### src/rtl/serial_add_ctrl_pkg.sv
// Shared types and limits for the bit-serial adder controller.
// Holds the FSM state encoding, legal WIDTH range and counter sizing helper.
package serial_add_ctrl_pkg;

  typedef enum logic [1:0] {
    ST_IDLE = 2'd0,
    ST_RUN  = 2'd1,
    ST_DONE = 2'd2
  } state_t;

  localparam int WIDTH_MIN = 1;
  localparam int WIDTH_MAX = 64;

  // Bit counter needs at least one bit even when WIDTH is 1.
  function automatic int cnt_width(input int width);
    return ($clog2(width) < 1) ? 1 : $clog2(width);
  endfunction

endpackage

### src/rtl/serial_add_ctrl_fa_cell.sv
// Combinational 1-bit full adder; the only arithmetic in the serial adder.
// Zero latency, no flow control.
module fa_cell (
  input  logic a,
  input  logic b,
  input  logic c,
  output logic s,
  output logic co
);

  logic w_p;

  assign w_p = a ^ b;
  assign s   = w_p ^ c;
  assign co  = (a & b) | (w_p & c);

endmodule

### src/rtl/serial_add_ctrl.sv
// Bit-serial adder: one full-adder cell stepped LSB-first over WIDTH cycles.
// Result after WIDTH+1 edges from accept; in_ready low while RUN, out_valid pulses once.
module serial_add_ctrl
  import serial_add_ctrl_pkg::*;
#(
  parameter int WIDTH = 8
) (
  input  logic             clk,
  input  logic             rst,
  input  logic             in_valid,
  output logic             in_ready,
  input  logic [WIDTH-1:0] a,
  input  logic [WIDTH-1:0] b,
  input  logic             cin,
  output logic             out_valid,
  output logic [WIDTH-1:0] sum,
  output logic             cout,
  output logic             busy
);

  localparam int CW = cnt_width(WIDTH);
  localparam logic [CW-1:0] LAST_BIT = CW'(WIDTH - 1);

  generate
    if (WIDTH < WIDTH_MIN || WIDTH > WIDTH_MAX) begin : g_bad_width
      $error("serial_add_ctrl: WIDTH out of range 1..64");
    end
  endgenerate

  state_t           r_state;
  state_t           w_state_nxt;
  logic [WIDTH-1:0] r_a_sr;
  logic [WIDTH-1:0] r_b_sr;
  logic [WIDTH-1:0] r_sum_sr;
  logic [WIDTH-1:0] r_sum;
  logic             r_cout;
  logic             r_carry;
  logic [CW-1:0]    r_cnt;
  logic             w_accept;
  logic             w_last;
  logic             w_s;
  logic             w_co;
  logic [WIDTH-1:0] w_sum_nxt;

  fa_cell u_fa (
    .a  (r_a_sr[0]),
    .b  (r_b_sr[0]),
    .c  (r_carry),
    .s  (w_s),
    .co (w_co)
  );

  assign w_accept = in_valid & in_ready;
  assign w_last   = (r_cnt == LAST_BIT);

  // New sum bit enters at the MSB so the LSB lands in bit 0 after WIDTH shifts.
  always_comb begin
    w_sum_nxt            = r_sum_sr >> 1;
    w_sum_nxt[WIDTH-1]   = w_s;
  end

  always_comb begin
    w_state_nxt = r_state;
    in_ready    = 1'b1;
    out_valid   = 1'b0;
    busy        = 1'b0;
    case (r_state)
      ST_IDLE: begin
        if (in_valid) w_state_nxt = ST_RUN;
      end
      ST_RUN: begin
        in_ready = 1'b0;
        busy     = 1'b1;
        if (w_last) w_state_nxt = ST_DONE;
      end
      ST_DONE: begin
        out_valid   = 1'b1;
        w_state_nxt = in_valid ? ST_RUN : ST_IDLE;
      end
      default: w_state_nxt = ST_IDLE;
    endcase
  end

  always_ff @(posedge clk) begin
    if (rst) r_state <= ST_IDLE;
    else     r_state <= w_state_nxt;
  end

  always_ff @(posedge clk) begin
    if (rst) begin
      r_a_sr   <= '0;
      r_b_sr   <= '0;
      r_sum_sr <= '0;
      r_sum    <= '0;
      r_cout   <= 1'b0;
      r_carry  <= 1'b0;
      r_cnt    <= '0;
    end else if (w_accept) begin
      r_a_sr  <= a;
      r_b_sr  <= b;
      r_carry <= cin;
      r_cnt   <= '0;
    end else if (r_state == ST_RUN) begin
      r_a_sr   <= r_a_sr >> 1;
      r_b_sr   <= r_b_sr >> 1;
      r_sum_sr <= w_sum_nxt;
      r_carry  <= w_co;
      r_cnt    <= r_cnt + 1'b1;
      // Published result only moves on the final bit, so sum/cout hold across a run.
      if (w_last) begin
        r_sum  <= w_sum_nxt;
        r_cout <= w_co;
      end
    end
  end

  assign sum  = r_sum;
  assign cout = r_cout;

endmodule

### config.mk
export PLATFORM = ihp-sg13g2
export DESIGN_NAME = serial_add_ctrl
export DESIGN_NICKNAME = d
export VERILOG_FILES = /design/src/rtl/serial_add_ctrl_pkg.sv /design/src/rtl/serial_add_ctrl_fa_cell.sv /design/src/rtl/serial_add_ctrl.sv
export SDC_FILE = /design/constraint.sdc
export NUM_CORES = 1
export LEC_CHECK = 0
export ABC_CLOCK_PERIOD_IN_PS = 900
export BUFFER_PORTS_ARGS = -buffer_cell sg13g2_buf_2
export CAP_MARGIN = 20
export CORE_MARGIN = 20
export CORE_UTILIZATION = 51
export DETAILED_ROUTE_END_ITERATION = 7
export PLACE_DENSITY = 0.78
export SYNTH_ARGS = -nofsm -noshare
export SYNTH_HDL_FRONTEND = slang
export SYNTH_SLANG_ARGS = --single-unit
### constraint.sdc
create_clock -name clk -period 0.9 [get_ports clk]
set_clock_uncertainty 0.15 [all_clocks]
set_input_delay 0.09 -clock clk [delete_from_list [all_inputs] [get_ports clk]]
set_output_delay 0.09 -clock clk [all_outputs]
set_load 0.03 [all_outputs]
==> qor.yml, run 1 <==
floorplanning:
  fp.coreArea_um2: 6550
  die-width_um: 123
  pin_count: 32
  tapcell.inserted: 0
  floorplan.die_area_um2: 15100
  start_util_pct: 53.4
  die_y_um: 123
  row_count: 21
sta:
  finalCritPeriodShare_pct: 122
  worst_hold_slack_ns: 0.0207
  grt_setup_unrepaired: "true"
  finalSetupViolations: 39
  final_count_of_pins_violating_max_slew: 0
  fmax_mhz: 913
  tightest_slew_ns: 0.199
  fin_ws_ns: -0.195
  final_period_minus_worst_setup_slack_ns: 1.10
  finalHoldViolCount: 0
  number_of_max_fanout_violations_in_the_final_report: 0
  relSlewSlack_pct: 92.1
yosys:
  ys_warn_count: 1
  synth_sequential_area_ratio_pct: 53.2
  yosys.cell_count.top_type: "dfrbpq_1"
  post_synth.cell_area_avg_um2: 18.1
  post_synth_num_cell_types: 25
  syn-cell-area_um2: 3500
  yosysTopAreaCellShare_pct: 53.2
  synth.cells.most_frequent: "38 x dfrbpq_1, 37 x nor2_1, 25 x nand2_1, 15 x mux2_1, 14 x nor3_1"
  synthesis.instances: 193
  postSynthRegisterBits: 38
  netlist_top_cells_area: "dfrbpq_1 53%, mux2_1 7.8%, nor2_1 7.7%"
  synthDominantAreaCellType: "dfrbpq_1"
  ys.flop_type: "dfrbpq_1"
clocking:
  clkLatencyLatePin_ns: 0.22
  clock_tree_from_tritoncts: "built"
  cts_max_path_buffers: 2
  cts.root.buffer_cell: "buf_4"
  tritoncts_num_sinks: 38
  clk_pin_slew_ns: 0.04
  cts_buffers: 9
  clock_tree.htree_level_count: 3
finish:
  antenna-diode-count: 0
  post_route_cells_drive_above_1_share_pct: 37.6
  areaGrowthSynthToFinish_pct: 44.9
  final_net_count: 334
  final_cell_count_no_fill: 314
  utilization_pct: 77.4
route:
  route.detailed.wl_per_inst_um: 22.6
  final_antenna_net_count: 0
  drt_first_pass_iters: 4
  detail_route.iter0.violations: 111
  wl_um: 7100
  metal3RoutedLength_um: 2930
  wl_metal4_um: 113
  topRoutingLayerUsed: "Metal4"
  routed_via_density: 5.13
  drt-metal2-wl_um: 4060
  via_count: 1611
  detail_route.drc_violations: 0
grt:
  grt_antenna_before_repair: 0
  grt_first_pass_wirelength_um: 10000
  first_global_vias: 1632
  maximum_number_of_pins_on_one_net_before_global_route_repair: 9
  gr-usage-all-layers_pct: 5.89
  overflow: 0
setup_path:
  worst-path-stages: 7
  ff2ff_path_depth: 7
  endpoint_of_the_worst_slack_reg_to_reg_timing_path: "r_cnt[1]$_SDFFE_PP0P_"
  worstPathCellList: "nand2b_2 -> buf_8 -> buf_1 -> buf_8 -> nor2_2 -> o21ai_1 -> a21oi_1"
  critical-path-top-cell-by-count: "buf_8"
  timing.reg2reg.setup_slack_ns: -0.20
  cp_max_fo: 4
  cp_top_family: "buffers and inverters"
  crit_slowest_cell: "dfrbpq_1"
  worst_setup_path_endpoint: "r_cnt[1]$_SDFFE_PP0P_"
  worst_setup_path_start_kind: "flip-flop"
  crit_arrival_ns: 1.03
  timing.critical_path.buf_inv: 3
  slowest_delay_ns: 0.18
  crit_required_ns: 0.84
  setup.worst_path.start: "r_state[1]$_SDFFE_PP0P_"
  worstSetupEndpointType: "flip-flop"
  worst_r2r_startpoint: "r_state[1]$_SDFFE_PP0P_"
  timing_worst_setup_path_type: "flip-flop to flip-flop"
worst_hold_path:
  hp-class: "input pin to flip-flop"
placement:
  dpl.cell_count: 282
  place.detailed.hpwl_um: 4440
  place.gp.congestion: 0.518
  io_buffer_count: 31
outcome:
  violations: "negative setup slack"
  status: "finished with violations"
pwr:
  total_leakage_power_nw: 141
  p_per_area_nw_per_um2: 731
  finalPower_mw: 3.71
  vdd_ir_drop_max_uv: 5030
job:
  cap_viol_max_count: 0
## repair_timing
| item | in CTS | in global routing |
|---|---|---|
| pin swaps | 3 | 5 |
| setup buffers | 9 | 3 |
| endpoints found under the hold margin | 8 | 2 |
| gates resized for setup | 26 | 34 |
| hold buffers | 7 | 2 |
| setup endpoints to repair | 40 | 41 |
## layout make-up
| cell class | instances | area, um^2 |
|---|---|---|
| clock buffer | 9 | 131 |
| sequential | 38 | 1860 |
| timing repair buffer | 86 | 1250 |
| tie | 38 | 276 |
| multi-input combinational | 139 | 1530 |
| clock inverter | 2 | 10.9 |
| fill | 245 | 1480 |
| inverter | 2 | 23.6 |
## worst register-to-register path: cells and delay by family, from the launching register on
| family | cells | stage delay, ns |
|---|---|---|
| AOI/OAI and AO/OA | 2 | 0.20 |
| buffers and inverters | 3 | 0.26 |
| DFF | 1 | 0.18 |
| and+or+nand+nor | 2 | 0.18 |
## worst min-delay path by stage
stage               start                      to  slack (ns)  depth (start not counted)
global route          rst  r_b_sr[2]$_SDFFE_PP0P_        0.01                          3
finish                rst  r_b_sr[1]$_SDFFE_PP0P_        0.02                          3
CTS                  a[2]  r_a_sr[2]$_SDFFE_PP0P_      0.0009                          4
detailed placement    rst   r_cnt[0]$_SDFFE_PP0P_        0.13                          2
floorplan            a[7]  r_a_sr[7]$_SDFFE_PP0P_        0.07                          2
global placement      rst   r_cnt[0]$_SDFFE_PP0P_        0.13                          2
## registers in the layout, summed over array words and instances, names as in the netlist
signal	flops
r_state	2
r_sum_sr	7
r_a_sr	8
sum	8
cout	1
r_b_sr	8
r_cnt	3
r_carry	1
## cells in the final DEF, fill, tap and decap left out, drive strengths merged, types with 2 or more instances in the layout
cell          n
mux2         15
a21oi        22
dfrbpq       38
inv           4
nor3         17
buf          86
nor2         38
nand2        34
xnor2         3
tiehi        38
nor2b         3
nand3b        2
dlygate4sd3   9
## where the power goes
group / internal (mW) / switching [mW] / total, mW
logic: 0.310 / 0.238 / 0.548
registers: 2.38 / 0.0344 / 2.41
clock network: 0.373 / 0.378 / 0.751
total: 3.06 / 0.650 / 3.71
## per-stage QoR
step | TNS, ns | area (um^2) | setup WS, ns
final | -5.43 | 5070 | -0.195
after global routing | -7.22 | 5070 | -0.266
after CTS | -4.42 | 4820 | -0.171
after detailed placement | -1.39 | 4240 | -0.0965
after global placement | -1.06 | 4240 | -0.0764
after floorplan | -0.177 | 3790 | -0.0203
## per-layer routing
| metal | vias up | GRT usage (%) |
|---|---|---|
| Metal2 | 722 | 15.5 |
| Metal5 | - | 0 |
| Metal3 | 20 | 8.91 |
| Metal4 | 0 | 0 |
| Metal1 | 869 | - |
## kinds of logic (layout without fill, tap and decap cells)
logic type / count (synthesis) / in the layout / synth area share [%]
and+or+nand+nor: 97 / 97 / 23.4
DFF: 38 / 38 / 53.2
AOI/OAI and AO/OA: 24 / 24 / 7.67
muxes: 15 / 15 / 7.77
buffers and inverters: 15 / 99 / 6.53
xor gates and xnor gates: 3 / 3 / 1.24
other: 1 / 38 / 0.207
Note: power is estimated with default switching activity, not from simulation.
==> inputs of run 2 (changes only) <==
CORE_UTILIZATION = 30   (was 51)
PLACE_DENSITY = 0.51   (was 0.78)
==> qor.yml, run 2 (synthesized netlist as in run 1, its figures left out) <==
setup_path:
  crit_required_ns: 0.66  # -0.18 ns
  cp_max_fo: 4  # unchanged
  timing_worst_setup_path_type: "flip-flop to output pin"
  worst_setup_path_start_kind: "flip-flop"
  worstSetupEndpointType: "output pin"
  crit_arrival_ns: 0.79  # -0.24 ns
pwr:
  p_per_area_nw_per_um2: 734  # +0.46%
  total_leakage_power_nw: 408  # +190%
  finalPower_mw: 3.66  # -1.3%
  vdd_ir_drop_max_uv: 7810  # +55%
finish:
  multi_input_area_um2: 1480  # -3.0%
  register_area_um2: 1860  # unchanged
  final_net_count: 332  # -0.60%
  final_cell_count_no_fill: 312  # -0.64%
  fillCellCount: 671  # +170%
  areaGrowthSynthToFinish_pct: 42.4
  antenna-diode-count: 0  # unchanged
  final_cell_mix: "38 x dfrbpq_1, 38 x tiehi, 34 x nor2_1, 34 x buf_2, 20 x nand2_1"
  post_route_cells_drive_above_1_share_pct: 32.4  # -5.2 points
floorplanning:
  start_util_pct: 31.9  # -22 points
  pin_count: 32  # unchanged
  floorplan.die_area_um2: 21900  # +45%
  fp.coreArea_um2: 11000  # +67%
  die_y_um: 148  # +20%
  tapcell.inserted: 0  # unchanged
  row_count: 27  # +29%
  die-width_um: 148  # +20%
clocking:
  clk_pin_slew_ns: 0.04  # about the same
  cts_max_path_buffers: 2  # unchanged
  cts.root.buffer_cell: "buf_4"
  cts_buffers: 9  # unchanged
  clock_tree.htree_level_count: 3  # unchanged
  clkLatencyLatePin_ns: 0.22  # about the same
  tritoncts_num_sinks: 38  # unchanged
  clock_tree_from_tritoncts: "built"
placement:
  place_ws_ns: -0.0754  # +0.0211 ns
  dpl.cell_count: 282  # unchanged
  place.gp.congestion: 0.515  # -0.64%
  io_buffer_count: 31  # unchanged
  place.detailed.hpwl_um: 4720  # +6.5%
grt:
  overflow: 0  # unchanged
  maximum_number_of_pins_on_one_net_before_global_route_repair: 9  # unchanged
  first_global_vias: 1626  # -0.37%
  grt_first_pass_wirelength_um: 9980  # -0.50%
  gr-usage-all-layers_pct: 4.13  # -1.8 points
  grt_antenna_before_repair: 0  # unchanged
sta:
  worst_hold_slack_ns: 0.0168  # -0.00388 ns
  fin_ws_ns: -0.131  # +0.0637 ns
  finalCritPeriodShare_pct: 115  # -7.1 points
  grt_setup_unrepaired: "true"
  fmax_mhz: 970  # +6.2%
  finalSetupViolations: 41  # +5.1%
  timing.setup.tns_ns: -3.99  # +1.45 ns
  number_of_max_fanout_violations_in_the_final_report: 0  # unchanged
  final_count_of_pins_violating_max_slew: 0  # unchanged
  finalHoldViolCount: 0  # unchanged
  final_period_minus_worst_setup_slack_ns: 1.03  # -0.0637 ns
  relSlewSlack_pct: 94.0  # +2.0 points
  tightest_slew_ns: 0.150  # -0.0490 ns
route:
  drt_first_pass_iters: 4  # unchanged
  route.detailed.wl_per_inst_um: 20.2  # -11%
  wl_metal4_um: 36  # -68%
  routed_via_density: 4.84  # -5.7%
  wl_um: 6290  # -11%
  detail_route.drc_violations: 0  # unchanged
  drt-metal2-wl_um: 3330  # -18%
  detail_route.iter0.violations: 48  # -57%
  metal3RoutedLength_um: 2930  # -0.10%
  via_count: 1509  # -6.3%
  final_antenna_net_count: 0  # unchanged
outcome:
  status: "finished with violations"
  violations: "negative setup slack"
worst_hold_path:
  hp-class: "input pin to flip-flop"
job:
  cap_viol_max_count: 0  # unchanged
==> run 2: final timing paths <==
check | from | endpoint | slack (ns) | depth (start not counted)
max | r_state[1]$_SDFFE_PP0P_ | busy | -0.13 | 5
min | b[2] | r_b_sr[2]$_SDFFE_PP0P_ | 0.02 | 4
min reg2reg | sum[4]$_SDFFE_PP0P_ | sum[4]$_SDFFE_PP0P_ | 0.14 | 2
max reg2reg | r_state[1]$_SDFFE_PP0P_ | r_a_sr[1]$_SDFFE_PP0P_ | -0.12 | 7
==> run 2: critical path, cell delays in order (launching register included) <==
cell and delay [ns]:
dfrbpq_1 0.18, nand2b_2 0.13, buf_8 0.11, inv_16 0.03
buf_16 0.06, buf_16 0.06
==> run 2: area by class of cell <==
cell class,count,area share (%)
timing repair buffer,84,23.8
clock buffer,9,2.62
inverter,2,0.801
sequential,38,37.3
multi-input combinational,139,29.7
clock inverter,2,0.218
tie,38,5.53
==> run 2: routing by layer <==
metal | vias to the layer above | global-route usage (%) | part of all wire [%]
Metal3 | 13 | 7.28 | 47
Metal1 | 866 | - | -
Metal5 | - | 0 | 0
Metal2 | 630 | 9.47 | 53
Metal4 | 0 | 0 | 0.57
==> run 2: power breakdown <==
group,internal [mW],switching (mW),total (mW)
registers,2.38,0.0274,2.40
clock network,0.373,0.396,0.770
logic,0.282,0.206,0.489
==> run 2: metrics by stage <==
stage / utilization (%) / instance area (um^2)
after detailed placement: 39.3 / 4310
after CTS: 44.5 / 4880
after floorplan: - / 3790
after global routing: 45.4 / 4990
after global placement: 39.3 / 4310
final: 45.4 / 4990
==> run 2: timing repair <==
action | in CTS | in global routing
setup buffers | 5 | 0
hold buffers | 13 | 1
pin swaps | 0 | 2
gates resized for setup | 17 | 15
endpoints found under the hold margin | 13 | 1
endpoints found under the setup margin | 39 | 41
==> inputs of run 3 (changes only) <==
ABC_AREA = 1   (was default)
==> qor.yml, run 3 <==
setup_path:
  cp_max_fo: 4  # unchanged
  cp_top_family: "buffers and inverters"
  worst_setup_path_start_kind: "flip-flop"
  worst_r2r_startpoint: "r_state[1]$_SDFFE_PP0P_"
  worstSetupEndpointType: "output pin"
  crit_required_ns: 0.66  # about the same
  timing_worst_setup_path_type: "flip-flop to output pin"
  crit_arrival_ns: 0.80  # about the same
  worstPathCellList: "inv_2 -> nand2_2 -> buf_8 -> buf_16 -> buf_16"
  slowest_delay_ns: 0.19  # about the same
  crit_slowest_cell: "dfrbpq_2"
  critical-path-top-cell-by-count: "buf_16"
  timing.reg2reg.setup_slack_ns: -0.13  # about the same
  ff2ff_path_depth: 7  # unchanged
  endpoint_of_the_worst_slack_reg_to_reg_timing_path: "r_state[1]$_SDFFE_PP0P_"
  timing.critical_path.buf_inv: 4  # unchanged
route:
  via_count: 1615  # +7.0%
  routed_via_density: 4.67  # -3.5%
  detail_route.iter0.violations: 41  # -15%
  final_antenna_net_count: 0  # unchanged
  route.detailed.wl_per_inst_um: 18.5  # -8.5%
  drt_first_pass_iters: 4  # unchanged
  detail_route.drc_violations: 0  # unchanged
  wl_um: 6390  # +1.5%
grt:
  overflow: 0  # unchanged
  first_global_vias: 1705  # +4.9%
  grt_antenna_before_repair: 0  # unchanged
  grt_first_pass_wirelength_um: 10100  # +0.86%
  maximum_number_of_pins_on_one_net_before_global_route_repair: 9  # unchanged
  gr-usage-all-layers_pct: 4.24  # +0.11 points
clocking:
  clock_tree_from_tritoncts: "built"
  cts_buffers: 9  # unchanged
  clock_tree.htree_level_count: 3  # unchanged
  cts_max_path_buffers: 2  # unchanged
  cts.root.buffer_cell: "buf_4"
  tritoncts_num_sinks: 38  # unchanged
  clk_pin_slew_ns: 0.04  # about the same
  clkLatencyLatePin_ns: 0.22  # about the same
pwr:
  finalPower_mw: 3.73  # +1.8%
  total_leakage_power_nw: 380  # -6.9%
  p_per_area_nw_per_um2: 716  # -2.5%
  vdd_ir_drop_max_uv: 5190  # -34%
sta:
  fin_ws_ns: -0.143  # -0.0119 ns
  fmax_mhz: 958  # -1.1%
  finalCritPeriodShare_pct: 116  # +1.3 points
  final_count_of_pins_violating_max_slew: 0  # unchanged
  number_of_max_fanout_violations_in_the_final_report: 0  # unchanged
  timing.setup.tns_ns: -4.01  # -0.0225 ns
  tightest_slew_ns: 0.216  # +0.0657 ns
  final_period_minus_worst_setup_slack_ns: 1.04  # +0.0119 ns
  finalSetupViolations: 39  # -4.9%
  grt_setup_unrepaired: "true"
  relSlewSlack_pct: 91.4  # -2.6 points
  finalHoldViolCount: 0  # unchanged
  worst_hold_slack_ns: 0.0294  # +0.0125 ns
finish:
  most_common_cell_after_layout_fill_and_taps_aside: "tiehi"
  finalInstanceArea_um2: 5200  # +4.4%
  final_cell_mix: "38 x tiehi, 36 x dfrbpq_1, 35 x buf_2"
  antenna-diode-count: 0  # unchanged
  utilization_pct: 48.5  # +3.1 points
  final_cell_count_no_fill: 346  # +11%
  post_route_cells_drive_above_1_share_pct: 38.7  # +6.4 points
  multi_input_area_um2: 1490  # +0.37%
  areaGrowthSynthToFinish_pct: 55.1
  fillCellCount: 649  # -3.3%
  register_area_um2: 1870  # +0.19%
  final_net_count: 361  # +8.7%
floorplanning:
  start_util_pct: 31.3  # -0.64 points
  tapcell.inserted: 0  # unchanged
  die_y_um: 146  # -1.5%
  die-width_um: 146  # -1.5%
  fp.coreArea_um2: 10700  # -2.2%
  row_count: 27  # unchanged
  pin_count: 32  # unchanged
  floorplan.die_area_um2: 21200  # -3.1%
placement:
  io_buffer_count: 31  # unchanged
  dpl.cell_count: 301  # +6.7%
  place_ws_ns: -0.109  # -0.0335 ns
  place.detailed.hpwl_um: 4570  # -3.2%
  place_area_um2: 4120  # -4.5%
  place.gp.congestion: 0.492  # -4.4%
yosys:
  yosys.cell_count.top_type: "dfrbpq_1"
  ys.flop_type: "dfrbpq_1"
  synthDominantAreaCellType: "dfrbpq_1"
  yosysTopAreaCellShare_pct: 55.5  # +2.3 points
  synth_sequential_area_ratio_pct: 55.5  # +2.3 points
  post_synth.cell_area_avg_um2: 16.1  # -12%
  postSynthRegisterBits: 38  # unchanged
  synthesis.instances: 209  # +8.3%
  synth.cells.most_frequent: "38 x dfrbpq_1, 30 x a21oi_1, 30 x nand2_1, 28 x nor2_1, 23 x nor2b_1"
  netlist_top_cells_area: "dfrbpq_1 55%, a21oi_1 8.1%, nand2_1 6.5%"
  syn-cell-area_um2: 3350  # -4.2%
  ys_warn_count: 1  # unchanged
  post_synth_num_cell_types: 20  # -20%
outcome:
  status: "finished with violations"
  violations: "negative setup slack"
worst_hold_path:
  hp-class: "input pin to flip-flop"
  hold_start: "rst"
  hold_end: "r_state[1]$_SDFFE_PP0P_"
  holdPathStages: 4  # unchanged
job:
  cap_viol_max_count: 0  # unchanged
-- run 3: per-layer routing --
layer   routed length (um)  share of wire (%)  track usage [%]
Metal4                  31               0.49                0
Metal2                3550                 56             10.8
Metal3                2800                 44             6.67
Metal5                   0                  0                0
-- run 3: layout make-up --
type | instances | area share, %
clock buffers | 14 | 3.21
clock inverters | 2 | 0.209
inverters | 18 | 2.23
multi-input cells | 143 | 28.6
flip-flops and latches | 38 | 35.8
tie cells | 38 | 5.30
repair buffers | 93 | 24.7
-- run 3: worst max path at each step --
stage	startpoint	depth (start not counted)	slack [ns]	end
floorplan	r_state[0]$_SDFFE_PP0P_	6	-0.001	r_a_sr[7]$_SDFFE_PP0P_
global placement	r_cnt[2]$_SDFFE_PP0P_	5	-0.1	sum[3]$_SDFFE_PP0P_
detailed placement	r_state[1]$_SDFFE_PP0P_	7	-0.11	r_b_sr[5]$_SDFFE_PP0P_
CTS	r_state[1]$_SDFFE_PP0P_	5	-0.14	in_ready
global route	r_state[1]$_SDFFE_PP0P_	5	-0.19	in_ready
finish	r_state[1]$_SDFFE_PP0P_	5	-0.14	in_ready
-- run 3: timing repair --
item / CTS / global route
pin swaps: 12 / 13
hold endpoints to repair: 20 / 1
setup endpoints to repair: 37 / 41
gates cloned: 0 / 0
hold buffers: 18 / 1
resized for setup: 52 / 35
setup buffers: 7 / 4
-- run 3: power by group --
part           internal (mW)  total, mW  switching [mW]
Sequential              2.38       2.41          0.0328
Clock                  0.436      0.847           0.411
Combinational          0.266      0.470           0.204
-- run 3: cell families after synthesis --
group / synth area share, %
AOI/OAI and AO/OA: 11.2
and+or+nand+nor: 26.3
other: 0.216
DFF: 55.5
buffers and inverters: 6.81
-- run 3: worst min-delay path: cells and delay by family --
family | cells | cell delay (ns)
buffers and inverters | 3 | 0.24
AND/OR/NAND/NOR | 1 | 0.04
